**src/rtl/operand_entry_bcd.sv**
```systemverilog
// Keypad operand accumulator: builds an unsigned operand from decimal key codes and holds it until it is consumed.
// Build option LOG_ZERO_GUARD_EN: an Enter with a zero operand is rejected and pulses err.
//
// state | meaning
// EMPTY | no digits entered (count == 0)
// ENTRY | one or more digits entered
// HOLD  | operand presented on num/num_valid; keys stalled
module operand_entry_bcd #(
  parameter int NUM_W      = 10,
  parameter int MAX_DIGITS = 4
) (
  input  logic             clk,
  input  logic             rst_n,
  input  logic             key_valid,
  input  logic [3:0]       key_code,
  output logic             key_ready,
  output logic [NUM_W-1:0] num,
  output logic             num_valid,
  input  logic             num_ready,
  output logic [2:0]       digit_count,
  output logic             ovf,
  output logic             err
);

  typedef enum logic [1:0] {EMPTY, ENTRY, HOLD} state_t;

  localparam logic [NUM_W+3:0] MAX_VAL = {4'b0, {NUM_W{1'b1}}};
  localparam logic [2:0]       MAX_CNT = 3'(MAX_DIGITS);

  state_t           state;
  logic [NUM_W-1:0] acc;
  logic [2:0]       count;
  logic [NUM_W+3:0] next_val;
  logic             is_digit;
  logic             zero_reject;

  // Four spare bits keep acc*10+d from wrapping before the range compare.
  assign next_val  = {4'b0, acc} * (NUM_W+4)'(10) + (NUM_W+4)'(key_code);
  assign is_digit  = (key_code < 4'd10);
  assign key_ready = (state != HOLD);
  assign digit_count = count;

`ifdef LOG_ZERO_GUARD_EN
  assign zero_reject = (acc == '0);
`else
  assign zero_reject = 1'b0;
`endif

  always_ff @(posedge clk or negedge rst_n) begin
    if (!rst_n) begin
      state     <= EMPTY;
      acc       <= '0;
      count     <= '0;
      num       <= '0;
      num_valid <= 1'b0;
      ovf       <= 1'b0;
      err       <= 1'b0;
    end else begin
      ovf <= 1'b0;
      err <= 1'b0;
      case (state)
        EMPTY, ENTRY: begin
          if (key_valid) begin
            if (is_digit) begin
              if (count == MAX_CNT || next_val > MAX_VAL) begin
                ovf <= 1'b1;
              end else begin
                acc   <= next_val[NUM_W-1:0];
                count <= count + 3'd1;
                state <= ENTRY;
              end
            end else begin
              case (key_code)
                4'hA: begin
                  acc   <= '0;
                  count <= '0;
                  state <= EMPTY;
                end
                4'hB: begin
                  if (count != 3'd0) begin
                    acc   <= acc / NUM_W'(10);
                    count <= count - 3'd1;
                    if (count == 3'd1) state <= EMPTY;
                  end
                end
                4'hE: begin
                  if (zero_reject) begin
                    err   <= 1'b1;
                    acc   <= '0;
                    count <= '0;
                    state <= EMPTY;
                  end else begin
                    num       <= acc;
                    num_valid <= 1'b1;
                    state     <= HOLD;
                  end
                end
                default: ;
              endcase
            end
          end
        end
        HOLD: begin
          // num keeps its last value after the handshake
          if (num_ready) begin
            num_valid <= 1'b0;
            acc       <= '0;
            count     <= '0;
            state     <= EMPTY;
          end
        end
        default: state <= EMPTY;
      endcase
    end
  end

endmodule
```
**config.mk**
```make
export PLATFORM = ihp-sg13g2
export DESIGN_NAME = operand_entry_bcd
export DESIGN_NICKNAME = d
export VERILOG_FILES = /design/src/rtl/operand_entry_bcd.sv
export SDC_FILE = /design/constraint.sdc
export NUM_CORES = 1
export LEC_CHECK = 0
export BUFFER_PORTS_ARGS = -buffer_cell sg13g2_buf_2
export CORE_MARGIN = 22
export CORE_UTILIZATION = 40
export CTS_CLUSTER_DIAMETER = 100
export CTS_CLUSTER_SIZE = 4
export DETAILED_ROUTE_END_ITERATION = 12
export GPL_TIMING_DRIVEN = 0
export PLACE_DENSITY_LB_ADDON = 0.1
export SYNTH_ARGS = -nofsm -noshare
export SYNTH_HDL_FRONTEND = slang
export SYNTH_SLANG_ARGS = --single-unit
```
**constraint.sdc**
```tcl
create_clock -name clk -period 2.4 [get_ports clk]
set_input_delay 0.48 -clock clk [delete_from_list [all_inputs] [get_ports clk]]
set_output_delay 0.48 -clock clk [all_outputs]
set_load 0.05 [all_outputs]
```
Word-level counts from Yosys, hierarchy flattened
Cells that the tools add are included.
{ "word_totals": {"mem_bits_ro": 0, "reg_bits": 27, "latchBits": 0, "n_memories": 0, "inputBits": 8, "word_cells": 71, "out_inout_bits": 17, "ramBits": 0} }
{ "classes": {"shift": 0, "n_reduce_logical": 9, "div_mod_pow": 1, "add_sub_neg": 3, "n_mul": 1, "bitwise_logic": 1, "n_eq_ne": 17, "magnitude_cmp": 2, "muxes": 31} }
{ "op_table": {"columns": ["cell", "n"], "rows": [
  ["two-way mux 10 bit", 5],
  ["case mux 10 bit (2 select lines)", 2],
  ["two-way mux 3 bit", 5],
  ["adder 14 x 4 -> 14 bit", 1],
  ["> comparator 14 x 10 -> 1 bit (second input constant)", 1],
  ["multiplier 10 x 3 -> 13 bit (second input constant)", 1],
  ["equality test 4 bit (second input constant)", 3],
  ["two-way mux 2 bit", 6],
  ["case mux 3 bit (2 select lines)", 2],
  ["AND reduction 6 bit", 2],
  ["divider 10 x 4 -> 10 bit (second input constant)", 1],
  ["two-way mux 1 bit", 8],
  ["inequality test 2 bit (second input constant)", 4],
  ["inequality test 4 bit (second input constant)", 2],
  ["case mux 2 bit (3 select lines)", 1],
  ["inequality test 5 x 2 -> 1 bit (second input constant)", 1],
  ["AND reduction 5 bit", 1],
  ["< comparator 4 bit (second input constant)", 1],
  ["inequality test 4 x 2 -> 1 bit (second input constant)", 1],
  ["case mux 2 bit (2 select lines)", 1],
  ["AND reduction 4 bit", 1],
  ["adder 3 x 1 -> 3 bit (second input constant)", 1],
  ["equality test 3 x 1 -> 1 bit (second input constant)", 1],
  ["equality test 3 bit (second input constant)", 1],
  ["other kinds (12)", 12]
]} }

Longest topological paths before layout
Gate-level depths: netlist of run 1.
{ "depth": {"ltp_word": 8, "depth_mapped": 13, "ltp_nobuf": 10} }

Least setup slack after synthesis of run 1
No wires, ideal clock.
{ "synth_path": {"kind": "in2reg", "from": "in key_code[3]", "to": "reg acc[5]", "path_stages": 11, "arrival_time_ns": 1.730, "required_time_ns": 2.278, "setup_ns": 0.122, "path_slack_ns": 0.548, "path_buffers": 2, "path_cell_list": "buf_4 -> a21oi_1 -> a21oi_1 -> nor3_2 -> nor3_2 -> a221oi_1 -> o21ai_1 -> nor2_1 -> a21o_2 -> buf_8 -> mux2_1"} }
{ "synth_via": {"elab_chain_cells": 5, "word_cells_on_any_way": 15, "classes_between": "1 x add/sub; 2 x order compare; 5 x eq/ne; 5 x mux; 2 x reduce/logical"} }
{ "synth_lines": {"columns": ["element", "line", "source"], "rows": [
  ["start, declared", "15", "input logic [3:0] key_code,"],
  ["adder 14 x 4 -> 14 bit or equality test 4 bit (tied branches)", "38, 73", null],
  ["> comparator 14 x 10 -> 1 bit (tied with other cells)", "65", "if (count == MAX_CNT || next_val > MAX_VAL) begin"],
  ["logical OR 1 bit or two-way mux 10 bit (tied branches)", "65, 64", null],
  ["inequality test 3 bit (no line) or two-way mux 10 bit (tied branches)", null, null],
  ["AND reduction 6 bit (no line) or case mux 10 bit (2 select lines) (tied branches)", null, null],
  ["end signal, assigned", "68", "acc <= next_val[NUM_W-1:0];"],
  ["end signal, assigned", "81", "acc <= acc / NUM_W'(10);"],
  ["end, declared", "31", "logic [NUM_W-1:0] acc;"]
]} }
Several ways; a longest one is shown, not always the timed one. The select of a mux whose other input is x is not followed.
A chain may end at the register's enable or synchronous reset.

Worst setup path after layout of run 1
{ "layout_path": {"from": "reg acc[7]", "to": "reg count[1] (netlist: digit_count[1])"} }
{ "layout_via": {"elab_chain_cells": 6} }
{ "layout_lines": {"columns": ["element", "line", "source"], "rows": [
  ["multiplier 10 x 3 -> 13 bit", "38", "assign next_val = {4'b0, acc} * (NUM_W+4)'(10) + (NUM_W+4)'(key_code);"],
  ["adder 14 x 4 -> 14 bit", "38", null],
  ["> comparator 14 x 10 -> 1 bit", "65", null],
  ["logical OR 1 bit", "65", null],
  ["inequality test 3 bit (no line)", null, null],
  ["AND reduction 6 bit (no line)", null, null],
  ["end signal, assigned", "69", "count <= count + 3'd1;"],
  ["end signal, assigned", "82", "count <= count - 3'd1;"],
  ["end, declared", "32", "logic [2:0] count;"]
]} }
No other way between the ends.

==> impl_results.md, run 1 <==
- Static leakage: 512.7 nW
- Seq/Total Area, Yosys: 22.86%
- Fin. max-slew vios: 0
- Total number of vias: 3269
- F_max: 0.4383 GHz
- Worst-path clk slew: 0.06 ns
- Critical Path AT: 2.34 ns
- DRC viols: 0
- Routed length per instance: 28.19 um
- Grt total ovfl: 0
- Top cell type's share of synthesized area: 22.86%
- Yosys top cell by area: dfrbpq_1
- CTS tree: built
- DRT iter0 DRCs: 216
- Top_reg_cell synth: dfrbpq_1
- Max-fanout violation count: 0
- Pin count of the biggest net entering global routing: 9
- CP Launch Point: acc[7]$_DFFE_PN0P_
- Die Ht: 164.3 um
- Final min period: 2.282 ns
- Root Driver: buf_4
- Clock Skew: 0.007300 ns
- Ant. Diodes: 0
- Inserted Clock Buffers: 5
- Min-delay src: num_valid$_DFFE_PN0P_
- Cell area power density: 636.3 mW/mm^2
- Die area: 0.02698 sq mm
- Crit path cell chain: buf_8, buf_2, buf_4, buf_4, buf_4, buf_4, nor2b_1, a221oi_1, buf_1, and3_1, nor3_1, o21ai_1, nand2_1, a21o_2, buf_8, buf_4, a221oi_1
- WP buf/inv: 9
- Antenna Nets Post-Route: 0
- Final Cycle Share: 95.07%
- Hold EP: num_valid$_DFFE_PN0P_
- N_taps: 0
- Initial Util: 41.15%
- Setup_tns: 0 ns
- Most frequent cells in the layout: 52 x buf_1, 49 x o21ai_1, 43 x nor2_1
- Num ports: 25
- Avg Synthesized Cell Area: 13.39 sq um
- Die Wd: 164.3 um
- First-pass GRT wire length: 21380 um
- All-Layer GR Usage: 6.969%
- Setup crit end kind: flip-flop
- Hold Vio Cnt, Final: 0
- Number of global-route vias before repair: 3230
- Reg2Reg Setup Slack: 0.12 ns
- Share of layout cells above drive strength 1: 13.68%
- Core area: 0.01406 sq mm
- Combinational share of power: 72.0%
- Worst Setup Start Kind: flip-flop
- CTS max path bufs: 2
- # nets final: 506
- Area delta synth->final: 9.909%
- Hold Path Cell Cnt: 2
- RR Startpoint: acc[7]$_DFFE_PN0P_
- Top delay family on crit path: buffers and inverters
- NetSw: 0.001790 W
- CP max stage delay: 0.20 ns
- Setup violators final: 0
- Clk pwr share: 4.7%
- Power Internal: 0.002256 W
- CTS Sinks: 27
- Final GP Congestion: 0.4937
- Peak VDD IR: 13360 uV
- Syn_nets: 440
- Initial antenna violation count: 0
- Max FO, Critical Path: 8
- Sequential Power Share: 23.4%
- Cts hold-fix bufs: 0
- CP required: 2.46 ns
- Largest cells by area after synthesis: dfrbpq_1 23%, mux2_1 9.7%, o21ai_1 7.7%
- Worst path slowest cell: dfrbpq_1
- Mapped Cells: 432
- Status: finished clean
- Port Buffers: 21
- Commonest non-fill, non-tap cell in the layout: buf_1
- H-tree lvl count: 2
- DRT Pass-1 Iters: 4
- Synthesized cell area: 0.005786 sq mm
- Unique masters post-synth: 37
- Top cell by count, worst path: buf_4
- Detailed placement HPWL: 11320 um
- Clock latency on the worst-skew pair: 0.20 ns
- Worst-margin pin slew: 0.2620 ns
- Via density: 6.577
- FF-to-FF End: digit_count[1]$_DFFE_PN0P_
- Worst slew margin: 89.55%
- #FFs+latches synth: 27
- Max-Cap Viols: 0
- Yosys warning count: 1
- Hold/Removal Path Class: flip-flop to flip-flop
- Worst R2R Path Depth: 17
- Row cnt: 31
- Routed WL: 14010 um
- Crit path kind: flip-flop to flip-flop
- Final instance area: 0.006359 sq mm
- Placement Cell Area: 0.006245 sq mm
- Sw Ratio: 44.23%
==> metal layers <==
layer	share of wire [%]	global-route usage, %	wire length [um]
Metal5	0.56	0	78
Metal2	48	17.03	6745
Metal4	7.0	0.3953	977
Metal3	44	11.18	6210
==> cell families (layout without fill, tap and decap cells) <==
kind of cell | count (synthesis) | after routing | share of synthesized area (%)
flip-flops | 27 | 27 | 22.86
multiplexers | 31 | 31 | 9.721
XOR/XNOR | 23 | 23 | 5.770
other | 1 | 1 | 0.1254
AO/OA/AOI/OAI | 104 | 104 | 18.44
AND/OR/NAND/NOR | 192 | 192 | 30.39
buffers and inverters | 54 | 119 | 12.70
==> cell usage after synthesis (2+ instances only) <==
cell type  number
a21oi_2         2
and2_1         12
buf_2           5
xor2_1          4
or3_1           9
a21o_1          9
nand3_1        22
buf_4           6
inv_2           3
dfrbpq_1       27
o21ai_1        49
a22oi_1         5
buf_1          20
nor4_1          3
nand2b_1       18
buf_16          5
mux2_1         31
nor3_1          9
inv_1           8
nand4_1         5
nand3b_1        5
and3_1          7
xnor2_1        19
or2_1           7
nor2_1         43
a221oi_1       12
buf_8           7
nand2_1        23
a21oi_1        26
nor2b_1        22
nor3_2          2
nor2b_2         2
==> per-stage QoR <==
stage | std cells | hold slack, ns | power (W) | util [%] | worst slack, ns
5_1_grt | 497 | 0.3350 | 0.004305 | 45.23 | -0.0004021
2_1_floorplan | 432 | 0.2917 | 0.003121 | - | 0.5480
3_5_place_dp | 490 | 0.3020 | 0.003818 | 44.41 | -0.2632
6_report | 497 | 0.3193 | 0.004047 | 45.23 | 0.1184
4_1_cts | 496 | 0.3217 | 0.004025 | 45.02 | 0.01911
3_3_place_gp | 453 | 0.2974 | 0.003697 | 42.50 | 0.2319
==> area by class of cell <==
cell class,instances,area (sq um)
timing repair buffer,59,493.5
buffer,43,669.5
tie,1,7.258
inverter,11,67.13
fill,890,7702
multi-input combinational,350,3721
sequential,27,1323
clock buffer,5,72.58
clock inverter,1,5.443
==> flip-flops by register name, summed over array words and instances (netlist names) <==
register	flops
num	10
ovf	1
digit_count	3
num_valid	1
acc	10
state	2
==> what timing repair did <==
item,CTS,global route
resized for setup,4,6
endpoints found under the setup margin,11,8
pin swaps,2,3
gates cloned,0,0
setup buffers,0,1
==> worst register-to-register path: cells and delay by family, from the launching register on <==
kind	cells	stage delay, ns
flops	1	0.20
compound gates	4	0.63
buf+inv	9	0.99
simple gates	4	0.33
==> how the worst max path moves through the flow <==
stage | end | cells after the start
6_report | digit_count[1]$_DFFE_PN0P_ | 17
5_1_grt | digit_count[1]$_DFFE_PN0P_ | 16
4_1_cts | digit_count[1]$_DFFE_PN0P_ | 16
3_5_place_dp | acc[2]$_DFFE_PN0P_ | 16
3_3_place_gp | acc[6]$_DFFE_PN0P_ | 11
2_1_floorplan | acc[5]$_DFFE_PN0P_ | 11
==> power groups by stage <==
stage | registers, W | clock network, W | logic, W
final | 0.000945 | 0.000188 | 0.00291
after global routing | 0.000958 | 0.000208 | 0.00314
after CTS | 0.000948 | 0.000195 | 0.00288
after detailed placement | 0.000960 | 0 | 0.00286
after global placement | 0.000954 | 0 | 0.00274
after floorplan | 0.00112 | 0 | 0.00200
Note: power is estimated with default switching activity, not from simulation.
==> run 2: changes to the inputs <==
CORE_MARGIN = 25   (was 22)
==> run 2 against run 1 <==
- first-iteration DRC count fell by 8.3%
- sequential share of layout area down 0.14 points
- clock skew up 0.00061 ns
- core utilization increased by 0.56 points
- die area increased by 7.4%
- wire length increased by 0.76%
- non-clock buffer count grew 3
- register-to-register slack better by 0.06 ns
- critical path type unchanged
- largest power group unchanged
==> impl_results.md, run 2 (synthesis results as in run 1) <==
- Die area: 0.02899 sq mm (was 0.02698 sq mm)
- CTS max path bufs: 2 (unchanged)
- Fillers: 888 (was 890)
- Max FO, Critical Path: 8 (unchanged)
- Worst R2R Path Depth: 17 (unchanged)
- Placement Cell Area: 0.006245 sq mm (unchanged)
- Cell area power density: 637.6 mW/mm^2 (was 636.3 mW/mm^2)
- Worst-path clk slew: 0.06 ns (about the same)
- Max-fanout violation count: 0 (unchanged)
- Root Driver: buf_4 (unchanged)
- CP required: 2.49 ns (was 2.46 ns)
- Detailed placement HPWL: 11390 um (was 11320 um)
- Initial antenna violation count: 0 (unchanged)
- Area delta synth->final: 10.82% (was 9.909%)
- DRT iter0 DRCs: 198 (was 216)
- Final Cycle Share: 92.62% (was 95.07%)
- Share of layout cells above drive strength 1: 14.40% (was 13.68%)
- RR Startpoint: acc[7]$_DFFE_PN0P_ (unchanged)
- Die Wd: 170.3 um (was 164.3 um)
- Clock Skew: 0.007913 ns (was 0.007300 ns)
- DRC viols: 0 (unchanged)
- Hold EP: num_valid$_DFFE_PN0P_ (unchanged)
- Row cnt: 31 (unchanged)
- Port Buffers: 21 (unchanged)
- Hold/Removal Path Class: flip-flop to flip-flop (unchanged)
- Status: finished clean (unchanged)
- Static leakage: 504.8 nW (was 512.7 nW)
- Setup crit end kind: flip-flop (unchanged)
- N_taps: 0 (unchanged)
- F_max: 0.4499 GHz (was 0.4383 GHz)
- Critical Path AT: 2.31 ns (was 2.34 ns)
- Fin. max-slew vios: 0 (unchanged)
- Setup violators final: 0 (unchanged)
- Inserted Clock Buffers: 5 (unchanged)
- Total number of vias: 3377 (was 3269)
- Via density: 6.754 (was 6.577)
- Wire length on Metal2: 6614 um (was 6745 um)
- Num ports: 25 (unchanged)
- Die Ht: 170.3 um (was 164.3 um)
- H-tree lvl count: 2 (unchanged)
- Final worst slack: 0.1771 ns (was 0.1184 ns)
- DRT Pass-1 Iters: 5 (was 4)
- Initial Util: 41.31% (was 41.15%)
- Min-delay src: num_valid$_DFFE_PN0P_ (unchanged)
- Top delay family on crit path: buffers and inverters (unchanged)
- Hold Vio Cnt, Final: 0 (unchanged)
- Worst slew margin: 87.62% (was 89.55%)
- CP max stage delay: 0.20 ns (about the same)
- Worst path depth: 17 (unchanged)
- Pin count of the biggest net entering global routing: 9 (unchanged)
- Number of global-route vias before repair: 3300 (was 3230)
- Antenna Nets Post-Route: 0 (unchanged)
- Grt total ovfl: 0 (unchanged)
- Final instance area: 0.006412 sq mm (was 0.006359 sq mm)
- Core area: 0.01401 sq mm (was 0.01406 sq mm)
- # nets final: 509 (was 506)
- Top cell by count, worst path: buf_4 (unchanged)
- CTS Sinks: 27 (unchanged)
- Most frequent cells in the layout: 53 x buf_1, 49 x o21ai_1, 43 x nor2_1 (was 52 x buf_1, 49 x o21ai_1, 43 x nor2_1)
- FF-to-FF End: acc[1]$_DFFE_PN0P_ (was digit_count[1]$_DFFE_PN0P_)
- Max-Cap Viols: 0 (unchanged)
- Routed WL: 14120 um (was 14010 um)
- All-Layer GR Usage: 6.633% (was 6.969%)
- Worst path slowest cell: dfrbpq_2 (was dfrbpq_1)
- CTS tree: built (unchanged)
- Metal4 wire length: 1010 um (was 977 um)
- Commonest non-fill, non-tap cell in the layout: buf_1 (unchanged)
- Hold Path Cell Cnt: 2 (unchanged)
- Final min period: 2.223 ns (was 2.282 ns)
- Ant. Diodes: 0 (unchanged)
- Metal3 wire length: 6479 um (was 6210 um)
- Worst-margin pin slew: 0.3105 ns (was 0.2620 ns)
- Place WS: -0.2366 ns (was -0.2632 ns)
- Peak VDD IR: 6013 uV (was 13360 uV)
- Clock latency on the worst-skew pair: 0.20 ns (about the same)
- Crit path cell chain: buf_8, buf_2, buf_4, buf_4, buf_4, buf_4, nor2b_1, a221oi_1, nand3_1, a221oi_1, buf_1, o21ai_1, nand2_1, a21o_2, buf_8, buf_8, mux2_1 (was buf_8, buf_2, buf_4, buf_4, buf_4, buf_4, nor2b_1, a221oi_1, buf_1, and3_1, nor3_1, o21ai_1, nand2_1, a21o_2, buf_8, buf_4, a221oi_1)
- Final GP Congestion: 0.4870 (was 0.4937)
- Cts hold-fix bufs: 0 (unchanged)
- Tot Pwr: 0.004088 W (was 0.004047 W)
- WP buf/inv: 9 (unchanged)
- Worst Setup Start Kind: flip-flop (unchanged)
- Crit path kind: flip-flop to flip-flop (unchanged)
- First-pass GRT wire length: 21970 um (was 21380 um)
- Top sig layer: Metal5 (unchanged)
- Routed length per instance: 28.23 um (was 28.19 um)
- Reg2Reg Setup Slack: 0.18 ns (was 0.12 ns)
- Post-layout util: 45.78% (was 45.23%)
## run 2: power breakdown
group | internal, W | switching [W]
registers | 0.000878 | 0.0000704
logic | 0.00133 | 0.00162
clock network | 0.0000788 | 0.000109
total | 0.00228 | 0.00180
## run 2: what timing repair did
item | in CTS | in global routing
pin swaps | 1 | 6
hold endpoints to repair | 0 | 0
gates resized for setup | 4 | 10
setup endpoints to repair | 8 | 8
setup buffers | 0 | 4
## run 2: worst register-to-register path: stages, from the launching register on
cell and delay, ns:
dfrbpq_2 0.20, buf_8 0.07, buf_2 0.11, buf_4 0.12
buf_4 0.12, buf_4 0.10, buf_4 0.12, nor2b_1 0.04
a221oi_1 0.14, nand3_1 0.13, a221oi_1 0.18, buf_1 0.11
o21ai_1 0.09, nand2_1 0.07, a21o_2 0.15, buf_8 0.09
buf_8 0.09, mux2_1 0.18
## run 2: area by class of cell
cell class	instances	area, sq um	share of cell area [%]
Inverter	11	67.13	1.047
Clock buffer	5	72.58	1.132
Sequential cell	27	1325	20.66
Tie cell	1	7.258	0.1132
Clock inverter	1	5.443	0.08489
Multi-Input combinational cell	350	3732	58.21
Buffer	43	671.3	10.47
Timing Repair Buffer	62	531.6	8.291
## run 2: how the worst max path moves through the flow
stage                             startpoint                         end  slack (ns)
after global routing      acc[7]$_DFFE_PN0P_  digit_count[1]$_DFFE_PN0P_       -0.01
after detailed placement  acc[7]$_DFFE_PN0P_          acc[1]$_DFFE_PN0P_       -0.24
final                     acc[7]$_DFFE_PN0P_          acc[1]$_DFFE_PN0P_        0.18
after global placement           key_code[1]          acc[6]$_DFFE_PN0P_        0.23
after floorplan                  key_code[3]          acc[5]$_DFFE_PN0P_        0.55
after CTS                 acc[7]$_DFFE_PN0P_          acc[1]$_DFFE_PN0P_        0.05
## run 2: layer usage
metal	up-vias	GRT usage, %
Metal2	1552	15.59
Metal5	-	0
Metal4	4	0.6879
Metal3	169	10.85
Metal1	1652	-
## run 2: stage by stage
step                      TNS (ns)  std cells  hold WS, ns
after floorplan                  0        432       0.2917
after global placement           0        453       0.2972
after detailed placement    -1.782        490       0.3050
after CTS                        0        496       0.3216
after global routing      -0.01256        500       0.3298
final                            0        500       0.3155
==> run 3: changes to the inputs <==
ABC_AREA = 1   (was not set)
clock period = 1.83 ns   (was 2.4 ns; I/O delays follow)
==> run 3 against run 2 <==
- the flow now finishes with violations (setup timing)
- non-clock buffer count increased by 16
- first-iteration DRC count increased by 7.6%
- critical path depth increased by 11
- core utilization increased by 5.5 points
- via count decreased by 27%
- global-route usage decreased by 0.78 points
- synthesized cell count decreased by 23%
- critical path type unchanged
- critical endpoint is now acc[8]$_DFFE_PN0P_
==> impl_results.md, run 3 <==
- Hold Vio Cnt, Final: 0 (unchanged)
- RR Startpoint: acc[6]$_DFFE_PN0P_ (was acc[7]$_DFFE_PN0P_)
- Detailed placement HPWL: 6517 um (was 11390 um)
- Hold/Removal Path Class: flip-flop to flip-flop (unchanged)
- Final min period: 2.374 ns (was 2.223 ns)
- CP Launch Point: acc[6]$_DFFE_PN0P_ (was acc[7]$_DFFE_PN0P_)
- Wire length on Metal2: 4784 um (was 6614 um)
- Worst path slowest cell: dfrbpq_2 (unchanged)
- Via density: 5.487 (was 6.754)
- FF-to-FF End: acc[8]$_DFFE_PN0P_ (was acc[1]$_DFFE_PN0P_)
- Final worst slack: -0.5437 ns (was 0.1771 ns)
- Fillers: 644 (was 888)
- Most frequent cells in the layout: 90 x buf_1, 78 x nand2_1, 33 x inv_1 (was 53 x buf_1, 49 x o21ai_1, 43 x nor2_1)
- CTS tree: built (unchanged)
- Top cell by count, worst path: buf_1 (was buf_4)
- Min-delay src: num[0]$_DFFE_PN0P_ (was num_valid$_DFFE_PN0P_)
- Top sig layer: Metal4 (was Metal5)
- Final GP Congestion: 0.5045 (was 0.4870)
- Antenna Nets Post-Route: 0 (unchanged)
- Routed WL: 9281 um (was 14120 um)
- Commonest non-fill, non-tap cell in the layout: buf_1 (unchanged)
- Inserted Clock Buffers: 5 (unchanged)
- Top cell type's share of synthesized area: 33.18% (was 22.86%)
- Reg2Reg Setup Slack: -0.54 ns (was 0.18 ns)
- Mapped Cells: 331 (was 432)
- Worst slew margin: 75.44% (was 87.62%)
- Hold Path Cell Cnt: 2 (unchanged)
- DRC viols: 0 (unchanged)
- Port Buffers: 23 (was 21)
- Post-layout util: 51.30% (was 45.78%)
- Setup violators final: 15 (was 0)
- Critical Path AT: 2.46 ns (was 2.31 ns)
- Root Driver: buf_4 (unchanged)
- Avg Synthesized Cell Area: 12.04 sq um (was 13.39 sq um)
- CTS Sinks: 27 (unchanged)
- Max FO, Critical Path: 6 (was 8)
- Final Cycle Share: 129.7% (was 92.62%)
- Yosys top cell by area: dfrbpq_1 (unchanged)
- Synthesized cell area: 0.003986 sq mm (was 0.005786 sq mm)
- Yosys warning count: 1 (unchanged)
- DRT Pass-1 Iters: 4 (was 5)
- Top_reg_cell synth: dfrbpq_1 (unchanged)
- Pin count of the biggest net entering global routing: 9 (unchanged)
- Clock latency on the worst-skew pair: 0.20 ns (about the same)
- Cell with the most instances after synthesis: nand2_1 (was o21ai_1)
- DRT iter0 DRCs: 213 (was 198)
- Metal3 wire length: 3803 um (was 6479 um)
- H-tree lvl count: 2 (unchanged)
- Unrepaired setup endpoints after global routing: yes
- Die Wd: 149.8 um (was 170.3 um)
- All-Layer GR Usage: 5.851% (was 6.633%)
- Worst Setup Start Kind: flip-flop (unchanged)
- Max-Cap Viols: 0 (unchanged)
- Seq/Total Area, Yosys: 33.18% (was 22.86%)
- Row cnt: 26 (was 31)
- Ant. Diodes: 0 (unchanged)
- Syn_nets: 339 (was 440)
- CTS max path bufs: 2 (unchanged)
- Setup crit end kind: flip-flop (unchanged)
- Fin. max-slew vios: 0 (unchanged)
- Grt total ovfl: 0 (unchanged)
- N_taps: 0 (unchanged)
- Crit path kind: flip-flop to flip-flop (unchanged)
- CP max stage delay: 0.23 ns (was 0.20 ns)
- Area delta synth->final: 25.67% (was 10.82%)
- Failing checks: setup timing
- Metal4 wire length: 693 um (was 1010 um)
- Core area: 0.009765 sq mm (was 0.01401 sq mm)
- Die Ht: 149.8 um (was 170.3 um)
- Clock Skew: 0.008092 ns (was 0.007913 ns)
- Status: finished, violations left (was finished clean)
- Initial antenna violation count: 0 (unchanged)
- Share of layout cells above drive strength 1: 15.18% (was 14.40%)
- Initial Util: 40.82% (was 41.31%)
- Max-fanout violation count: 0 (unchanged)
- Unique masters post-synth: 28 (was 37)
- Routed length per instance: 20.72 um (was 28.23 um)
- F_max: 0.4213 GHz (was 0.4499 GHz)
- Worst-margin pin slew: 0.6157 ns (was 0.3105 ns)
- #FFs+latches synth: 27 (unchanged)
- First-pass GRT wire length: 14800 um (was 21970 um)
- List of most frequent post-synthesis cells: 80 x nand2_1, 38 x inv_1, 36 x nor2_1, 30 x o21ai_1, 27 x dfrbpq_1 (was 49 x o21ai_1, 43 x nor2_1, 31 x mux2_1, 27 x dfrbpq_1, 26 x a21oi_1)
- CP required: 1.91 ns (was 2.49 ns)
- Number of global-route vias before repair: 2467 (was 3300)
- Die area: 0.02245 sq mm (was 0.02899 sq mm)
- Largest cells by area after synthesis: dfrbpq_1 33%, nand2_1 15%, o21ai_1 6.8% (was dfrbpq_1 23%, mux2_1 9.7%, o21ai_1 7.7%)
- Num ports: 25 (unchanged)
- Worst R2R Path Depth: 28 (was 17)
- Hold EP: num[0]$_DFFE_PN0P_ (was num_valid$_DFFE_PN0P_)
- Worst-path clk slew: 0.05 ns (was 0.06 ns)
- # nets final: 457 (was 509)
- Total number of vias: 2458 (was 3377)
## run 3: cell types whose count changed in the layout (fill, tap and decap cells not counted), moves of 9 or more
cell      delta
a21o_1       -9
a21oi_1     -12
a221oi_1    -10
and2_1      -11
buf_1       +37
inv_1       +25
mux2_1      -29
nand2_1     +55
nand2b_1    -10
nor2_1      -12
nor2b_1     -16
o21ai_1     -19
or3_1        -9
## run 3: area by class of cell
| class | count | area [sq um] | area share (%) |
|---|---|---|---|
| tie cells | 1 | 7.258 | 0.1449 |
| multi-input cells | 252 | 2324 | 46.40 |
| flip-flops and latches | 27 | 1335 | 26.66 |
| clock inverters | 1 | 5.443 | 0.1087 |
| repair buffers | 113 | 919.9 | 18.36 |
| plain buffers | 8 | 105.2 | 2.101 |
| inverters | 41 | 239.5 | 4.781 |
| clock buffers | 5 | 72.58 | 1.449 |
## run 3: metrics by stage
stage / TNS, ns / area [sq um] / setup slack [ns] / instances / hold slack, ns
2_1_floorplan: -1.865 / 3990 / -0.1707 / 331 / 0.3109
3_3_place_gp: -6.482 / 4199 / -0.5043 / 354 / 0.2778
3_5_place_dp: -11.30 / 4271 / -0.9126 / 364 / 0.2813
4_1_cts: -5.258 / 4932 / -0.4102 / 436 / 0.2951
5_1_grt: -9.963 / 5010 / -0.7293 / 448 / 0.3045
6_report: -6.211 / 5010 / -0.5437 / 448 / 0.2923
## run 3: metal layers
metal | vias up | track usage [%]
Metal1 | 1315 | -
Metal2 | 1049 | 14.40
Metal3 | 94 | 8.979
Metal4 | 0 | 0.7325
Metal5 | - | 0
## run 3: worst max path at each step
stage | end | slack, ns | cells after the start
2_1_floorplan | acc[6]$_DFFE_PN0P_ | -0.17 | 21
3_3_place_gp | acc[6]$_DFFE_PN0P_ | -0.50 | 21
3_5_place_dp | acc[6]$_DFFE_PN0P_ | -0.91 | 24
4_1_cts | acc[6]$_DFFE_PN0P_ | -0.41 | 22
5_1_grt | acc[6]$_DFFE_PN0P_ | -0.73 | 22
6_report | acc[8]$_DFFE_PN0P_ | -0.54 | 28
## run 3: cells by family (layout without fill, tap and decap cells)
| logic type | after synthesis | after routing | share of synthesized area, % |
|---|---|---|---|
| other | 1 | 1 | 0.1821 |
| muxes | 2 | 2 | 0.9104 |
| and+or+nand+nor | 170 | 170 | 34.00 |
| AOI/OAI and AO/OA | 56 | 56 | 13.42 |
| xor gates and xnor gates | 24 | 24 | 8.740 |
| DFF | 27 | 27 | 33.18 |
| buffers and inverters | 51 | 168 | 9.559 |
## run 3: critical path: cells and delay by family (launching register included)
kind,cells,cell delay [ns]
AO/OA/AOI/OAI,2,0.19
XOR/XNOR,1,0.13
buffers and inverters,19,1.24
flip-flops,1,0.23
AND/OR/NAND/NOR,6,0.46
## run 3: repair_timing
item | in CTS | in global routing
hold buffers | 0 | 0
setup buffers | 68 | 18
resized for setup | 26 | 8
setup endpoints to repair | 15 | 15
endpoints found under the hold margin | 0 | 0
pin swaps | 14 | 16
Power of run 3 is left out: the tool's default activity adds up to more than one toggle a clock period on the data nets, which glitch-free logic cannot reach.
